<file path="src/rtl/alu_exec_unit.sv">
`default_nettype none
// ============================================================================
// Module   : alu_exec_unit
// Purpose  : Handshaked ALU execution unit. Single-cycle arithmetic, logic,
//            compare and branch-condition ops; serial one-bit-per-cycle shifts.
// Revision : 1.0 - initial release
// ============================================================================

module alu_exec_unit #(
  parameter int XLEN = 32
) (
  input  logic            clk,
  input  logic            rst_n,
  input  logic            in_valid,
  output logic            in_ready,
  input  logic [3:0]      ctrl,
  input  logic [XLEN-1:0] op_a,
  input  logic [XLEN-1:0] op_b,
  output logic            out_valid,
  input  logic            out_ready,
  output logic [XLEN-1:0] result,
  output logic            branch_taken,
  output logic            busy
);

  localparam int SHW = $clog2(XLEN);

  localparam logic [3:0] c_add  = 4'b0000;
  localparam logic [3:0] c_sub  = 4'b0001;
  localparam logic [3:0] c_xor  = 4'b0010;
  localparam logic [3:0] c_or   = 4'b0011;
  localparam logic [3:0] c_and  = 4'b0100;
  localparam logic [3:0] c_sll  = 4'b0101;
  localparam logic [3:0] c_srl  = 4'b0110;
  localparam logic [3:0] c_sra  = 4'b0111;
  localparam logic [3:0] c_slt  = 4'b1000;
  localparam logic [3:0] c_sltu = 4'b1001;
  localparam logic [3:0] c_beq  = 4'b1010;
  localparam logic [3:0] c_bne  = 4'b1011;
  localparam logic [3:0] c_blt  = 4'b1100;
  localparam logic [3:0] c_bge  = 4'b1101;
  localparam logic [3:0] c_bltu = 4'b1110;
  localparam logic [3:0] c_bgeu = 4'b1111;

  // Shift kind is the low two bits of the shift codes (01 sll, 10 srl, 11 sra)
  localparam logic [1:0] c_kind_sll = 2'b01;
  localparam logic [1:0] c_kind_srl = 2'b10;

  typedef enum logic [1:0] {
    IDLE  = 2'd0,
    SHIFT = 2'd1,
    HOLD  = 2'd2
  } state_t;

  state_t          r_state;
  state_t          w_state_nxt;

  logic [XLEN-1:0] r_acc;
  logic [SHW-1:0]  r_cnt;
  logic [1:0]      r_shift_kind;
  logic [XLEN-1:0] r_result;
  logic            r_branch_taken;
  logic            r_out_valid;

  logic            w_accept;
  logic            w_is_shift;
  logic [SHW-1:0]  w_shamt;
  logic            w_go_shift;
  logic            w_eq;
  logic            w_lt_s;
  logic            w_lt_u;
  logic [XLEN-1:0] w_alu_res;
  logic            w_taken;
  logic [XLEN-1:0] w_acc_step;
  logic            w_last_shift;

  assign w_accept     = in_valid && (r_state == IDLE);
  assign w_is_shift   = (ctrl == c_sll) || (ctrl == c_srl) || (ctrl == c_sra);
  assign w_shamt      = op_b[SHW-1:0];
  assign w_go_shift   = w_is_shift && (w_shamt != '0);
  assign w_last_shift = (r_state == SHIFT) && (r_cnt == SHW'(1));

  assign w_eq   = (op_a == op_b);
  assign w_lt_s = ($signed(op_a) < $signed(op_b));
  assign w_lt_u = (op_a < op_b);

  // Single-cycle function; shift codes pass op_a through for the shamt-0 case
  always_comb begin
    w_alu_res = '0;
    w_taken   = 1'b0;
    case (ctrl)
      c_add:  w_alu_res = op_a + op_b;
      c_sub:  w_alu_res = op_a - op_b;
      c_xor:  w_alu_res = op_a ^ op_b;
      c_or:   w_alu_res = op_a | op_b;
      c_and:  w_alu_res = op_a & op_b;
      c_sll,
      c_srl,
      c_sra:  w_alu_res = op_a;
      c_slt:  w_alu_res = {{(XLEN-1){1'b0}}, w_lt_s};
      c_sltu: w_alu_res = {{(XLEN-1){1'b0}}, w_lt_u};
      c_beq:  w_taken   = w_eq;
      c_bne:  w_taken   = !w_eq;
      c_blt:  w_taken   = w_lt_s;
      c_bge:  w_taken   = !w_lt_s;
      c_bltu: w_taken   = w_lt_u;
      c_bgeu: w_taken   = !w_lt_u;
      default: w_alu_res = '0;
    endcase
    if (ctrl[3] && (ctrl[2] || ctrl[1])) begin
      w_alu_res = {{(XLEN-1){1'b0}}, w_taken};
    end
  end

  always_comb begin
    w_acc_step = r_acc;
    case (r_shift_kind)
      c_kind_sll: w_acc_step = {r_acc[XLEN-2:0], 1'b0};
      c_kind_srl: w_acc_step = {1'b0, r_acc[XLEN-1:1]};
      default:    w_acc_step = {r_acc[XLEN-1], r_acc[XLEN-1:1]};
    endcase
  end

  always_ff @(posedge clk or negedge rst_n) begin
    if (!rst_n) begin
      r_state <= IDLE;
    end else begin
      r_state <= w_state_nxt;
    end
  end

  always_comb begin
    w_state_nxt = r_state;
    case (r_state)
      IDLE: begin
        if (w_accept) begin
          w_state_nxt = w_go_shift ? SHIFT : HOLD;
        end
      end
      SHIFT: begin
        if (w_last_shift) begin
          w_state_nxt = HOLD;
        end
      end
      HOLD: begin
        if (out_ready) begin
          w_state_nxt = IDLE;
        end
      end
      default: w_state_nxt = IDLE;
    endcase
  end

  always_ff @(posedge clk or negedge rst_n) begin
    if (!rst_n) begin
      r_acc          <= '0;
      r_cnt          <= '0;
      r_shift_kind   <= '0;
      r_result       <= '0;
      r_branch_taken <= 1'b0;
      r_out_valid    <= 1'b0;
    end else begin
      r_out_valid <= (w_state_nxt == HOLD);
      if (w_accept) begin
        r_acc          <= op_a;
        r_cnt          <= w_shamt;
        r_shift_kind   <= ctrl[1:0];
        r_branch_taken <= w_taken;
        if (!w_go_shift) begin
          r_result <= w_alu_res;
        end
      end else if (r_state == SHIFT) begin
        r_acc <= w_acc_step;
        r_cnt <= r_cnt - SHW'(1);
        if (w_last_shift) begin
          r_result <= w_acc_step;
        end
      end
    end
  end

  assign in_ready     = (r_state == IDLE);
  assign busy         = (r_state != IDLE);
  assign out_valid    = r_out_valid;
  assign result       = r_result;
  assign branch_taken = r_branch_taken;

endmodule

`default_nettype wire

</file>
<file path="config.mk">
export PLATFORM = ihp-sg13g2
export DESIGN_NAME = alu_exec_unit
export DESIGN_NICKNAME = d
export VERILOG_FILES = /design/src/rtl/alu_exec_unit.sv
export SDC_FILE = /design/constraint.sdc
export NUM_CORES = 1
export LEC_CHECK = 0
export BUFFER_PORTS_ARGS = -buffer_cell sg13g2_buf_2
export CAP_MARGIN = 10
export CORE_MARGIN = 20
export CORE_UTILIZATION = 55
export DETAILED_ROUTE_END_ITERATION = 10
export PLACE_DENSITY = 0.78
export SLEW_MARGIN = 20
export SYNTH_ARGS = -nofsm -noshare
export SYNTH_HDL_FRONTEND = slang
export SYNTH_SLANG_ARGS = --single-unit
export TNS_END_PERCENT = 1
</file>
<file path="constraint.sdc">
create_clock -name clk -period 2.13 [get_ports clk]
set_clock_uncertainty 0.1 [all_clocks]
set_input_delay 0.426 -clock clk [delete_from_list [all_inputs] [get_ports clk]]
set_output_delay 0.426 -clock clk [all_outputs]
set_load 0.01 [all_outputs]
</file>
# ---- Word level (Yosys, flattened, before mapping)
# Cells that the tools add are included.
dict set report totals {
  ff_bits 75
}
dict set report classes {
  addsub 3
  n_lt_le_gt_ge 2
  n_eq_ne 23
  n_mux 17
  bitwise 3
  n_reduce_logical 18
}
# operator n
set ops {}
lappend ops {{$pmux W32 S8} 1}
lappend ops {{$mux W32} 7}
lappend ops {{$lt A32 B32 Y1} 2}
lappend ops {{$pmux W32 S2} 1}
lappend ops {{$add A32 B32 Y32} 1}
lappend ops {{$and A32 B32 Y32} 1}
lappend ops {{$eq A32 B32 Y1} 1}
lappend ops {{$eq A4 B4 Y1 const B} 8}
lappend ops {{$or A32 B32 Y32} 1}
lappend ops {{$sub A32 B32 Y32} 1}
lappend ops {{$xor A32 B32 Y32} 1}
lappend ops {{$eq A4 B3 Y1 const B} 4}
lappend ops {{$mux W5} 2}
lappend ops {{$eq A4 B2 Y1 const B} 2}
lappend ops {{$mux W2} 4}
lappend ops {{$eq A2 B2 Y1 const B} 3}
lappend ops {{$pmux W1 S6} 1}
lappend ops {{$pmux W2 S3} 1}
lappend ops {{$reduce_bool A2 Y1} 3}
lappend ops {{$eq A5 B1 Y1 const B} 1}
lappend ops {{$reduce_bool A5 Y1} 1}
lappend ops {{$sub A5 B1 Y5 const B} 1}
lappend ops {{$eq A2 B1 Y1 const B} 2}
lappend ops {{$eq A4 B1 Y1 const B} 1}
lappend ops {{other kinds (8)} 15}

# ---- Depth between registers and ports, before layout
# Gate-level depths: netlist of run 1.
dict set report depth {
  ltp_word 8
  ltp_mapped 15
  ltp_nobuf 12
}

# ---- Least setup slack after synthesis of run 1
# Ideal clock, no wire load.
dict set report synth_path {
  path_type {input port to flip-flop}
  from {in op_a[0]}
  to {reg r_result[28], in the netlist result[28]}
  setup_ps 122
  arrival_ps 2100
  path_slack_ps -192
  stages 14
  path_cell_list {buf_2 a21o_1 a21o_1 a221oi_1 o21ai_1 a221oi_1 nor4_1 or4_1 buf_1 nand3_1 nand4_1 xnor2_1 a221oi_1 nor3_1}
}
dict set report synth_between {
  elab_chain_len 5
  word_cells_on_any_way 6
  classes_between {add/sub (2); mux (4)}
}
# item line
set synth_rtl {}
lappend synth_rtl {{start: declaration} 17} ;# input logic [XLEN-1:0] op_a,
lappend synth_rtl {{$sub A32 B32 Y32 / $add A32 B32 Y32 (equally long branches)} {93, 92}}
lappend synth_rtl {{$pmux W32 S8 (*)} 91} ;# case (ctrl)
lappend synth_rtl {{$mux W32 (*)} 110} ;# if (ctrl[3] && (ctrl[2] || ctrl[1])) begin
lappend synth_rtl {{$mux W32 (*)} 169} ;# if (!w_go_shift) begin
lappend synth_rtl {{$mux W32 (*)} 164} ;# if (w_accept) begin
lappend synth_rtl {{end signal: assignment} 170} ;# r_result <= w_alu_res;
lappend synth_rtl {{end signal: assignment} 176} ;# r_result <= w_acc_step;
lappend synth_rtl {{end: declaration} 61} ;# logic [XLEN-1:0] r_result;
# Every way passes the cells marked *; elsewhere a longest branch is shown, timed or not. The select of a mux whose other input is x is not followed.
# A chain may end at the register's enable or synchronous reset.

# ---- Worst setup path after layout of run 1
dict set report layout_path {
  from {in op_a[0]}
  to {reg r_result[30], in the netlist result[30]}
}
# Same word-level chain as after synthesis.

==> impl_metrics.csv, run 1 <==
group,metric,value,unit
synthesis,yosysMostFrequentCell,"o21ai_1",
synthesis,netlist_top_cells_area,"dfrbpq_1 (22%), o21ai_1 (9.6%), a21oi_1 (8.4%), nand2_1 (7.2%), nor2_1 (5.6%)",
clocking,clk_path_buf_depth,2,
synthesis,netlist_area,0.0165,sq mm
floorplanning,rows,45,
global_routing,grt_first_pass_wirelength,74100,um
timing,setup_tns,-2.39,ns
setup_path,end_kind,"register",
setup_path,criticalPathCategory,"primary input to register",
floorplanning,core_area,0.0294,sq mm
floorplanning,taps,0,
min_path,hp-class,"primary input to register",
global_routing,grt_use_total,13.9,%
synthesis,synth_compound_area_share,26.0,%
routing,dr.pass1.iters,5,
clocking,clock_latency,0.30,ns
synthesis,ys_seq_area_share,22.0,%
clocking,h-tree-depth,4,
timing,fmax,434,MHz
synthesis,synth_comb_area_leader,"simple AND/OR/NAND/NOR gates",
run,max_cap_violations,0,
global_routing,grt_overflow_total,0,
power_and_ir_drop,power,8.05,mW
routing,drc,0,
synthesis,ys_types,34,
power_and_ir_drop,power_frac_seq,38.4,%
power_and_ir_drop,vdd_drop_max,15.7,mV
power_and_ir_drop,p_per_area,395,mW/mm^2
power_and_ir_drop,leakagePower,671,nW
timing,drv_fanout,1,
global_routing,grt_pass1_vias,11400,
synthesis,synth_seq_cells,74,
synthesis,ys.flop_type,"dfrbpq_1",
synthesis,synthSimpleGateAreaFrac,32.9,%
timing,worst_pin_slew,0.521,ns
layout,syn_to_final_growth,23.8,%
status,failed_checks,"fanout limit, setup timing",
clocking,path_clk_slew,0.03,ns
synthesis,avgSynthCellArea,11.4,sq um
routing,vias,12100,
timing,worst_slack,-0.173,ns
setup_path,crit_path_start_kind,"primary input",
placement,routabilityCongestion,0.561,
synthesis,ys.warnings.count,1,
synthesis,yosysTopAreaCell,"dfrbpq_1",
synthesis,synth.area.mux_share,3.86,%
setup_path,reg2reg_from,"r_state[0]",
power_and_ir_drop,p_sw,2.72,mW
routing,routedWlPerCell,26.3,um
floorplanning,fp.dieH,213,um
timing,slew_viol_final,0,
floorplanning,dieArea,0.0454,sq mm
power_and_ir_drop,p_clk_share,19.9,%
placement,io_buffers,107,
synthesis,yosysTopAreaCellShare,22.0,%
floorplanning,start_util,56.0,%
timing,period_needed,2.30,ns
min_path,min_from,"out_ready",
routing,wl,48400,um
clocking,cts_tree,"done",
global_routing,grt_antenna_before_repair,0,
layout,nets,1911,
clocking,clkSinkCount,74,
min_path,hold-path-cell-count,2,
layout,layout-drive-gt1-share,11.3,%
global_routing,grt_max_degree,17,
timing,hold_viol_final,0,
setup_path,critical_path_arrival,2.37,ns
clocking,cts_made_buffers,17,
clocking,root_buffer,"buf_8",
power_and_ir_drop,switching_share,33.8,%
placement,dpl.hpwl,39100,um
setup_path,r2r_cells,8,
setup_path,worstReg2RegEnd,"result[27]",
timing,grt_setup_unrepaired,"true",
setup_path,required,2.20,ns
timing,slew_headroom,79.2,%
layout,antennaDiodeCount,0,
power_and_ir_drop,pwr-share-comb,41.7,%
synthesis,synth_common_cells,"o21ai_1 (175), nand2_1 (163), a21oi_1 (153), nor2_1 (127), buf_1 (125)",
setup_path,r2r_slack,0.30,ns
floorplanning,die_x,213,um
timing,setup_viol,23,
synthesis,synth-xor-area-share,5.90,%
power_and_ir_drop,intPower,5.33,mW
setup_path,critPathMaxFanout,5,
status,status,"finished with violations",
synthesis,syn_inst,1439,
synthesis,syn-num-nets,1511,
min_path,hold-path-endpoint,"out_valid",
routing,drtIter0Drc,1149,
timing,period_share,108,%
routing,via_per_inst,6.58,
routing,ant_nets,0,
floorplanning,pin_count,108,
==> metal layers <==
| layer | up-vias | wire, um | track usage [%] |
|---|---|---|---|
| Metal5 | - | 222 | 0 |
| Metal4 | 35 | 4300 | 0.748 |
| Metal3 | 751 | 22600 | 23.3 |
| Metal2 | 5470 | 21300 | 32.6 |
| Metal1 | 5879 | - | - |
==> cells in the final DEF, fill, tap and decap left out, drive strengths merged <==
cell type / n
inv: 61
or2: 19
or3: 6
nand2: 163
o21ai: 175
nor2: 127
a21oi: 154
a221oi: 45
nor3: 70
nand3b: 10
and3: 9
a22oi: 30
nor4: 38
xor2: 22
xnor2: 45
nor2b: 33
and2: 51
a21o: 25
or4: 2
nand2b: 32
and4: 1
nand4: 18
buf: 548
mux2: 35
nand3: 50
dfrbpq: 74
==> registers in the layout (all words and copies together), names as in the netlist <==
name	count
r_shift_kind	2
out_valid	1
branch_taken	1
r_state	1
r_acc	32
r_cnt	5
result	32
==> layout make-up <==
cell class | count | area [sq um]
inverters | 55 | 299
clock inverters | 6 | 32.7
flip-flops and latches | 74 | 3630
fillers | 1565 | 9000
repair buffers | 531 | 4240
clock buffers | 17 | 749
multi-input cells | 1160 | 11400
==> worst max path at each step <==
stage             from          to
2_1_floorplan  op_a[0]  result[28]
3_3_place_gp   op_b[0]  result[28]
3_5_place_dp   op_b[0]  result[28]
4_1_cts        op_b[0]  result[28]
5_1_grt        op_a[0]   result[0]
6_report       op_a[0]  result[30]
==> power groups by stage <==
stage	Clock (mW)	Combinational, mW	Sequential, mW
6_report	1.60	3.35	3.09
5_1_grt	1.68	3.64	3.14
4_1_cts	1.61	3.27	3.08
3_5_place_dp	0	3.22	3.09
3_3_place_gp	0	3.13	3.07
2_1_floorplan	0	2.04	3.04
==> through the flow <==
step	utilization, %	hold WS, ns	area (sq um)	std cells	setup WS (ns)
finish	69.4	0.173	20400	1843	-0.173
global route	69.4	0.148	20400	1843	-0.281
CTS	68.9	0.166	20300	1835	-0.0938
detailed placement	65.7	0.176	19300	1804	-0.566
global placement	65.7	0.171	19300	1804	-0.496
floorplan	-	0.179	16500	1439	-0.156
==> critical path: stages <==
cell,delay (ns)
buf_2,0.08
buf_8,0.08
nand2b_1,0.08
a221oi_1,0.20
or3_1,0.17
a22oi_1,0.13
nand3_1,0.09
buf_4,0.11
nand4_1,0.08
buf_2,0.11
a22oi_1,0.11
o21ai_1,0.12
a221oi_1,0.20
buf_2,0.13
or3_1,0.07
nand3_1,0.08
a21oi_1,0.09
==> cell families after synthesis <==
family                 Yosys count
AO/OA/AOI/OAI                  429
XOR/XNOR                        67
buffers and inverters          205
flip-flops                      74
multiplexers                    35
AND/OR/NAND/NOR                629
==> repair_timing <==
action,4_1_cts,5_1_grt
hold buffers,0,0
pin swaps,21,17
gates resized for setup,12,19
setup buffers,8,8
endpoints found under the setup margin,24,26
Power figures use the tool's default switching activity.
==> inputs of run 2 (changes only) <==
ABC_AREA = 1   (was not set)
PLACE_DENSITY = 0.79   (was 0.78)
==> run 2 against run 1 <==
Effect of this change: the flow still finishes with violations (fanout limit, setup timing); global-route usage fell by 0.87 points; sequential cell count did not move; worst hold slack got worse by 0.0045 ns; synthesized cell count fell by 11%; register-to-register slack improved by 0.02 ns; largest cell class unchanged; highest routed layer unchanged.
==> impl_metrics.csv, run 2 <==
group,metric,value,unit
synthesis,yosysMostFrequentCell,"nand2_1",
min_path,hold-path-endpoint,"out_valid",
routing,ant_nets,0,
setup_path,critical_path_arrival,2.48,ns
synthesis,ys.warnings.count,1,
floorplanning,taps,0,
setup_path,r2r_cells,8,
floorplanning,dieArea,0.0394,sq mm
synthesis,syn_inst,1277,
clocking,clock_latency,0.30,ns
timing,fmax,417,MHz
timing,worst_pin_slew,0.310,ns
timing,period_needed,2.40,ns
setup_path,criticalPathCategory,"primary input to register",
synthesis,synthSimpleGateAreaFrac,34.5,%
global_routing,grt_overflow_total,0,
timing,period_share,113,%
floorplanning,rows,41,
routing,wl,38700,um
clocking,cts_tree,"done",
routing,vias,10200,
layout,antennaDiodeCount,0,
synthesis,synth_common_cells,"nand2_1 (209), inv_1 (180), nor2_1 (148), o21ai_1 (146), a21oi_1 (124)",
floorplanning,core_area,0.0245,sq mm
clocking,cts_made_buffers,17,
synthesis,netlist_area,0.0138,sq mm
timing,setup_viol,21,
synthesis,synth.area.mux_share,0,%
timing,drv_fanout,1,
layout,syn_to_final_growth,30.9,%
synthesis,synth-xor-area-share,2.42,%
setup_path,end_kind,"register",
clocking,h-tree-depth,4,
clocking,clkSinkCount,74,
synthesis,syn-num-nets,1349,
setup_path,cp_slowest_cell,"nand3_1",
routing,dr.pass1.iters,5,
power_and_ir_drop,p_per_area,429,mW/mm^2
setup_path,worstReg2RegEnd,"result[13]",
setup_path,crit_path_start_kind,"primary input",
clocking,root_buffer,"buf_8",
synthesis,ys.flop_type,"dfrbpq_1",
setup_path,required,2.21,ns
clocking,cts-hold-fix-buffers,0,
routing,via_per_inst,5.87,
timing,holdWs,0.168,ns
layout,layout-drive-gt1-share,15.4,%
placement,dpl.hpwl,30800,um
power_and_ir_drop,vdd_drop_max,14.7,mV
floorplanning,die_x,198,um
routing,drc,0,
global_routing,grt_first_pass_wirelength,60800,um
synthesis,synth_seq_cells,74,
placement,pre_cts_slack,-0.488,ns
routing,drtIter0Drc,774,
timing,hold_viol_final,0,
power_and_ir_drop,leakagePower,518,nW
setup_path,crit_top_cell,"nand2_2",
setup_path,reg2reg_from,"out_valid",
global_routing,grt_max_degree,17,
min_path,min_from,"out_ready",
setup_path,r2r_slack,0.32,ns
synthesis,synth_comb_area_leader,"simple AND/OR/NAND/NOR gates",
placement,io_buffers,107,
timing,slew_viol_final,0,
floorplanning,pin_count,108,
run,max_cap_violations,0,
floorplanning,fp.dieH,198,um
synthesis,netlist_top_cells_area,"dfrbpq_1 (26%), nand2_1 (11%), o21ai_1 (9.6%), a21oi_1 (8.1%), nor2_1 (7.8%)",
timing,worst_slack,-0.266,ns
timing,slew_headroom,87.6,%
status,status,"finished with violations",
synthesis,ys_types,30,
synthesis,synth_compound_area_share,24.5,%
clocking,clk_path_buf_depth,2,
global_routing,grt_use_total,13.0,%
global_routing,grt_antenna_before_repair,0,
global_routing,grt_pass1_vias,9616,
layout,nets,1802,
timing,grt_setup_unrepaired,"true",
min_path,hp-class,"primary input to register",
layout,final_cell_mix,"buf_1 (366), nand2_1 (191), inv_1 (185)",
synthesis,ys_seq_area_share,26.3,%
min_path,hold-path-cell-count,2,
layout,final_util,73.9,%
placement,routabilityCongestion,0.536,
synthesis,yosysTopAreaCellShare,26.3,%
clocking,path_clk_slew,0.03,ns
status,failed_checks,"fanout limit, setup timing",
routing,routedWlPerCell,22.3,um
setup_path,cpPeakStageDelay,0.13,ns
synthesis,yosysTopAreaCell,"dfrbpq_1",
layout,nFillCells,1206,
layout,final_common_cell,"buf_1",
setup_path,critPathMaxFanout,4,
floorplanning,start_util,56.4,%
synthesis,avgSynthCellArea,10.8,sq um
power_and_ir_drop,power,7.76,mW
[run 2: cell count changes after synthesis, sizes merged, moves of 28 or more]
cell	previous run	this run
nor3	70	13
inv	55	197
buf	150	57
nor4	38	0
mux2	35	0
nand3	50	87
a21oi	154	126
a221oi	45	13
and2	51	1
o21ai	175	146
nand2	163	277
[run 2: worst max-delay path by stage]
| stage | from | endpoint | slack [ns] | depth (start not counted) |
|---|---|---|---|---|
| 2_1_floorplan | op_a[1] | result[0] | -0.23 | 33 |
| 3_5_place_dp | op_b[1] | result[28] | -0.49 | 32 |
| 3_3_place_gp | op_b[1] | result[0] | -0.44 | 32 |
| 5_1_grt | op_b[1] | result[13] | -0.37 | 31 |
| 4_1_cts | op_a[1] | result[0] | -0.15 | 33 |
| 6_report | op_a[1] | result[0] | -0.27 | 33 |
[run 2: routing by layer]
| metal | wire length (um) | track usage (%) | part of all wire (%) | vias up |
|---|---|---|---|---|
| Metal5 | 6 | 0 | 0.016 | - |
| Metal4 | 3310 | 0.682 | 8.6 | 2 |
| Metal3 | 16700 | 19.9 | 43 | 566 |
| Metal2 | 18700 | 33.1 | 48 | 4465 |
| Metal1 | - | - | - | 5153 |
[run 2: metrics by stage]
step | setup TNS (ns) | cells | area (sq um)
4_1_cts | -1.45 | 1725 | 18000
3_3_place_gp | -7.37 | 1675 | 16800
5_1_grt | -6.45 | 1734 | 18100
2_1_floorplan | -3.09 | 1277 | 13800
3_5_place_dp | -8.77 | 1675 | 16800
6_report | -3.46 | 1734 | 18100
[run 2: critical path: cells and delay by family]
kind,cells,cell delay [ns]
simple gates,29,1.82
compound gates,2,0.16
buf+inv,2,0.08
[run 2: kinds of logic after synthesis]
logic type | count (synthesis)
compound gates | 349
xor+xnor | 23
buf+inv | 254
flops | 74
simple gates | 577
[run 2: power by group]
part           switching [mW]  internal [mW]  total [mW]
logic                    1.88           1.13        3.01
clock network           0.488           1.13        1.62
registers               0.300           2.84        3.14
[run 2: cell type report]
type	instances	area (sq um)	share of cell area, %
repair buffers	491	3920	21.7
multi-input cells	949	8610	47.6
clock buffers	17	749	4.14
clock inverters	6	32.7	0.181
inverters	197	1140	6.29
flip-flops and latches	74	3630	20.1
[run 2: what timing repair did]
item	4_1_cts	5_1_grt
endpoints found under the setup margin	19	23
pin swaps	16	16
setup buffers	27	10
gates resized for setup	31	16
==> inputs of run 3 (changes only) <==
SETUP_SLACK_MARGIN = 0.2   (was not set)
==> run 3 against run 2 <==
Effect of this change: the flow still finishes with violations (fanout limit, setup timing); worst setup slack worse by 0.052 ns; power barely moved; non-clock buffer count down 1; routed wire length fell by 0.18%; sequential share of layout area about the same; sequential power barely moved; critical path depth fell by 1; cell count about the same; fmax down 2.1%; clock power hardly changed; die area stayed put; utilization about the same; critical endpoint is now result[6]; largest power group unchanged.
==> impl_metrics.csv, run 3 (synthesis results as in run 2) <==
group,metric,value,unit
routing,vias,10200,
global_routing,grt_pass1_vias,9617,
placement,place_area,0.0168,sq mm
placement,routabilityCongestion,0.536,
routing,via_per_inst,5.87,
floorplanning,dieArea,0.0394,sq mm
setup_path,reg2reg_from,"out_valid",
clocking,path_clk_slew,0.03,ns
layout,final_common_cell,"buf_1",
routing,ant_nets,0,
timing,drv_fanout,1,
routing,routedWlPerCell,22.3,um
floorplanning,core_area,0.0245,sq mm
setup_path,critPathMaxFanout,4,
clocking,clk_path_buf_depth,2,
routing,wl_metal2,18700,um
setup_path,cp_slowest_cell,"nand3_1",
setup_path,criticalPathCategory,"primary input to register",
placement,place_inst,1675,
layout,nets,1801,
routing,dr.pass1.iters,5,
setup_path,cpPeakStageDelay,0.15,ns
setup_path,required,2.21,ns
layout,final_util,73.9,%
timing,slew_headroom,88.2,%
clocking,root_buffer,"buf_8",
timing,worst_pin_slew,0.295,ns
floorplanning,start_util,56.4,%
timing,setup_viol,22,
timing,period_share,115,%
layout,antennaDiodeCount,0,
routing,wl,38600,um
clocking,h-tree-depth,4,
global_routing,grt_antenna_before_repair,0,
layout,finalNonFillerCells,1733,
global_routing,grt_use_total,13.0,%
global_routing,grt_first_pass_wirelength,60800,um
routing,topRoutingLayerUsed,"Metal5",
power_and_ir_drop,power,7.76,mW
timing,grt_setup_unrepaired,"true",
timing,holdWs,0.169,ns
min_path,hp-class,"primary input to register",
timing,slew_viol_final,0,
setup_path,critical_path_arrival,2.53,ns
setup_path,end_kind,"register",
clocking,cts_made_buffers,17,
floorplanning,rows,41,
routing,drtIter0Drc,767,
global_routing,grt_max_degree,17,
power_and_ir_drop,leakagePower,518,nW
layout,layout-drive-gt1-share,15.8,%
layout,final_cell_mix,"buf_1 (362), nand2_1 (190), inv_1 (185)",
placement,pre_cts_slack,-0.488,ns
timing,worst_slack,-0.318,ns
floorplanning,pin_count,108,
run,max_cap_violations,0,
routing,wl_metal3,16700,um
min_path,min_from,"out_ready",
setup_path,crit_path_start_kind,"primary input",
routing,drc,0,
global_routing,grt_overflow_total,0,
setup_path,crit_top_cell,"buf_1",
status,status,"finished with violations",
clocking,clock_latency,0.30,ns
timing,hold_viol_final,0,
placement,dpl.hpwl,30800,um
floorplanning,taps,0,
timing,setup_tns,-3.55,ns
layout,design_area,0.0181,sq mm
routing,wl_metal4,3270,um
placement,io_buffers,107,
floorplanning,fp.dieH,198,um
timing,fmax,408,MHz
clocking,clkSinkCount,74,
floorplanning,die_x,198,um
layout,syn_to_final_growth,31.0,%
timing,period_needed,2.45,ns
setup_path,startpoint,"op_a[1]",
power_and_ir_drop,vdd_drop_max,14.8,mV
power_and_ir_drop,p_per_area,429,mW/mm^2
clocking,cts_tree,"done",
status,failed_checks,"fanout limit, setup timing",
[run 3: cell count changes in the layout (fill, tap and decap cells not counted), sizes merged]
cell	previous run	this run
buf	508	507
[run 3: report_power, final]
part	total (mW)	switching, mW	internal, mW
sequential	3.13	0.297	2.84
clock	1.62	0.489	1.13
combinational	3.00	1.88	1.13
[run 3: final cells by class]
class / instances / area (sq um)
multi-input combinational: 949 / 8620
sequential: 74 / 3630
clock inverter: 6 / 32.7
timing repair buffer: 490 / 3920
fill: 1206 / 6380
inverter: 197 / 1140
clock buffer: 17 / 749
[run 3: worst paths after layout]
| check | end | slack (ns) | cells after the start |
|---|---|---|---|
| max in group asynchronous | r_acc[30] | 1.13 | 3 |
| min | out_valid | 0.17 | 2 |
| min in group asynchronous | result[2] | 0.25 | 1 |
| min reg2reg | result[10] | 0.19 | 2 |
| max | result[6] | -0.32 | 32 |
| max reg2reg | result[13] | 0.34 | 8 |
[run 3: worst max-delay path: cells and delay by family]
| family | cells | cell delay, ns |
|---|---|---|
| simple gates | 12 | 0.76 |
| compound gates | 4 | 0.33 |
| buf+inv | 16 | 1.01 |
[run 3: repair_timing]
| item | CTS | global route |
|---|---|---|
| endpoints found under the hold margin | 0 | 0 |
| hold buffers | 0 | 0 |
| setup buffers | 27 | 8 |
| resized for setup | 31 | 22 |
| pin swaps | 24 | 23 |
| gates cloned | 0 | 0 |
| endpoints found under the setup margin | 22 | 27 |
[run 3: metal layers]
metal,vias to the layer above,track usage (%)
Metal5,-,0
Metal4,8,0.682
Metal3,563,19.9
Metal2,4456,33.1
Metal1,5151,-
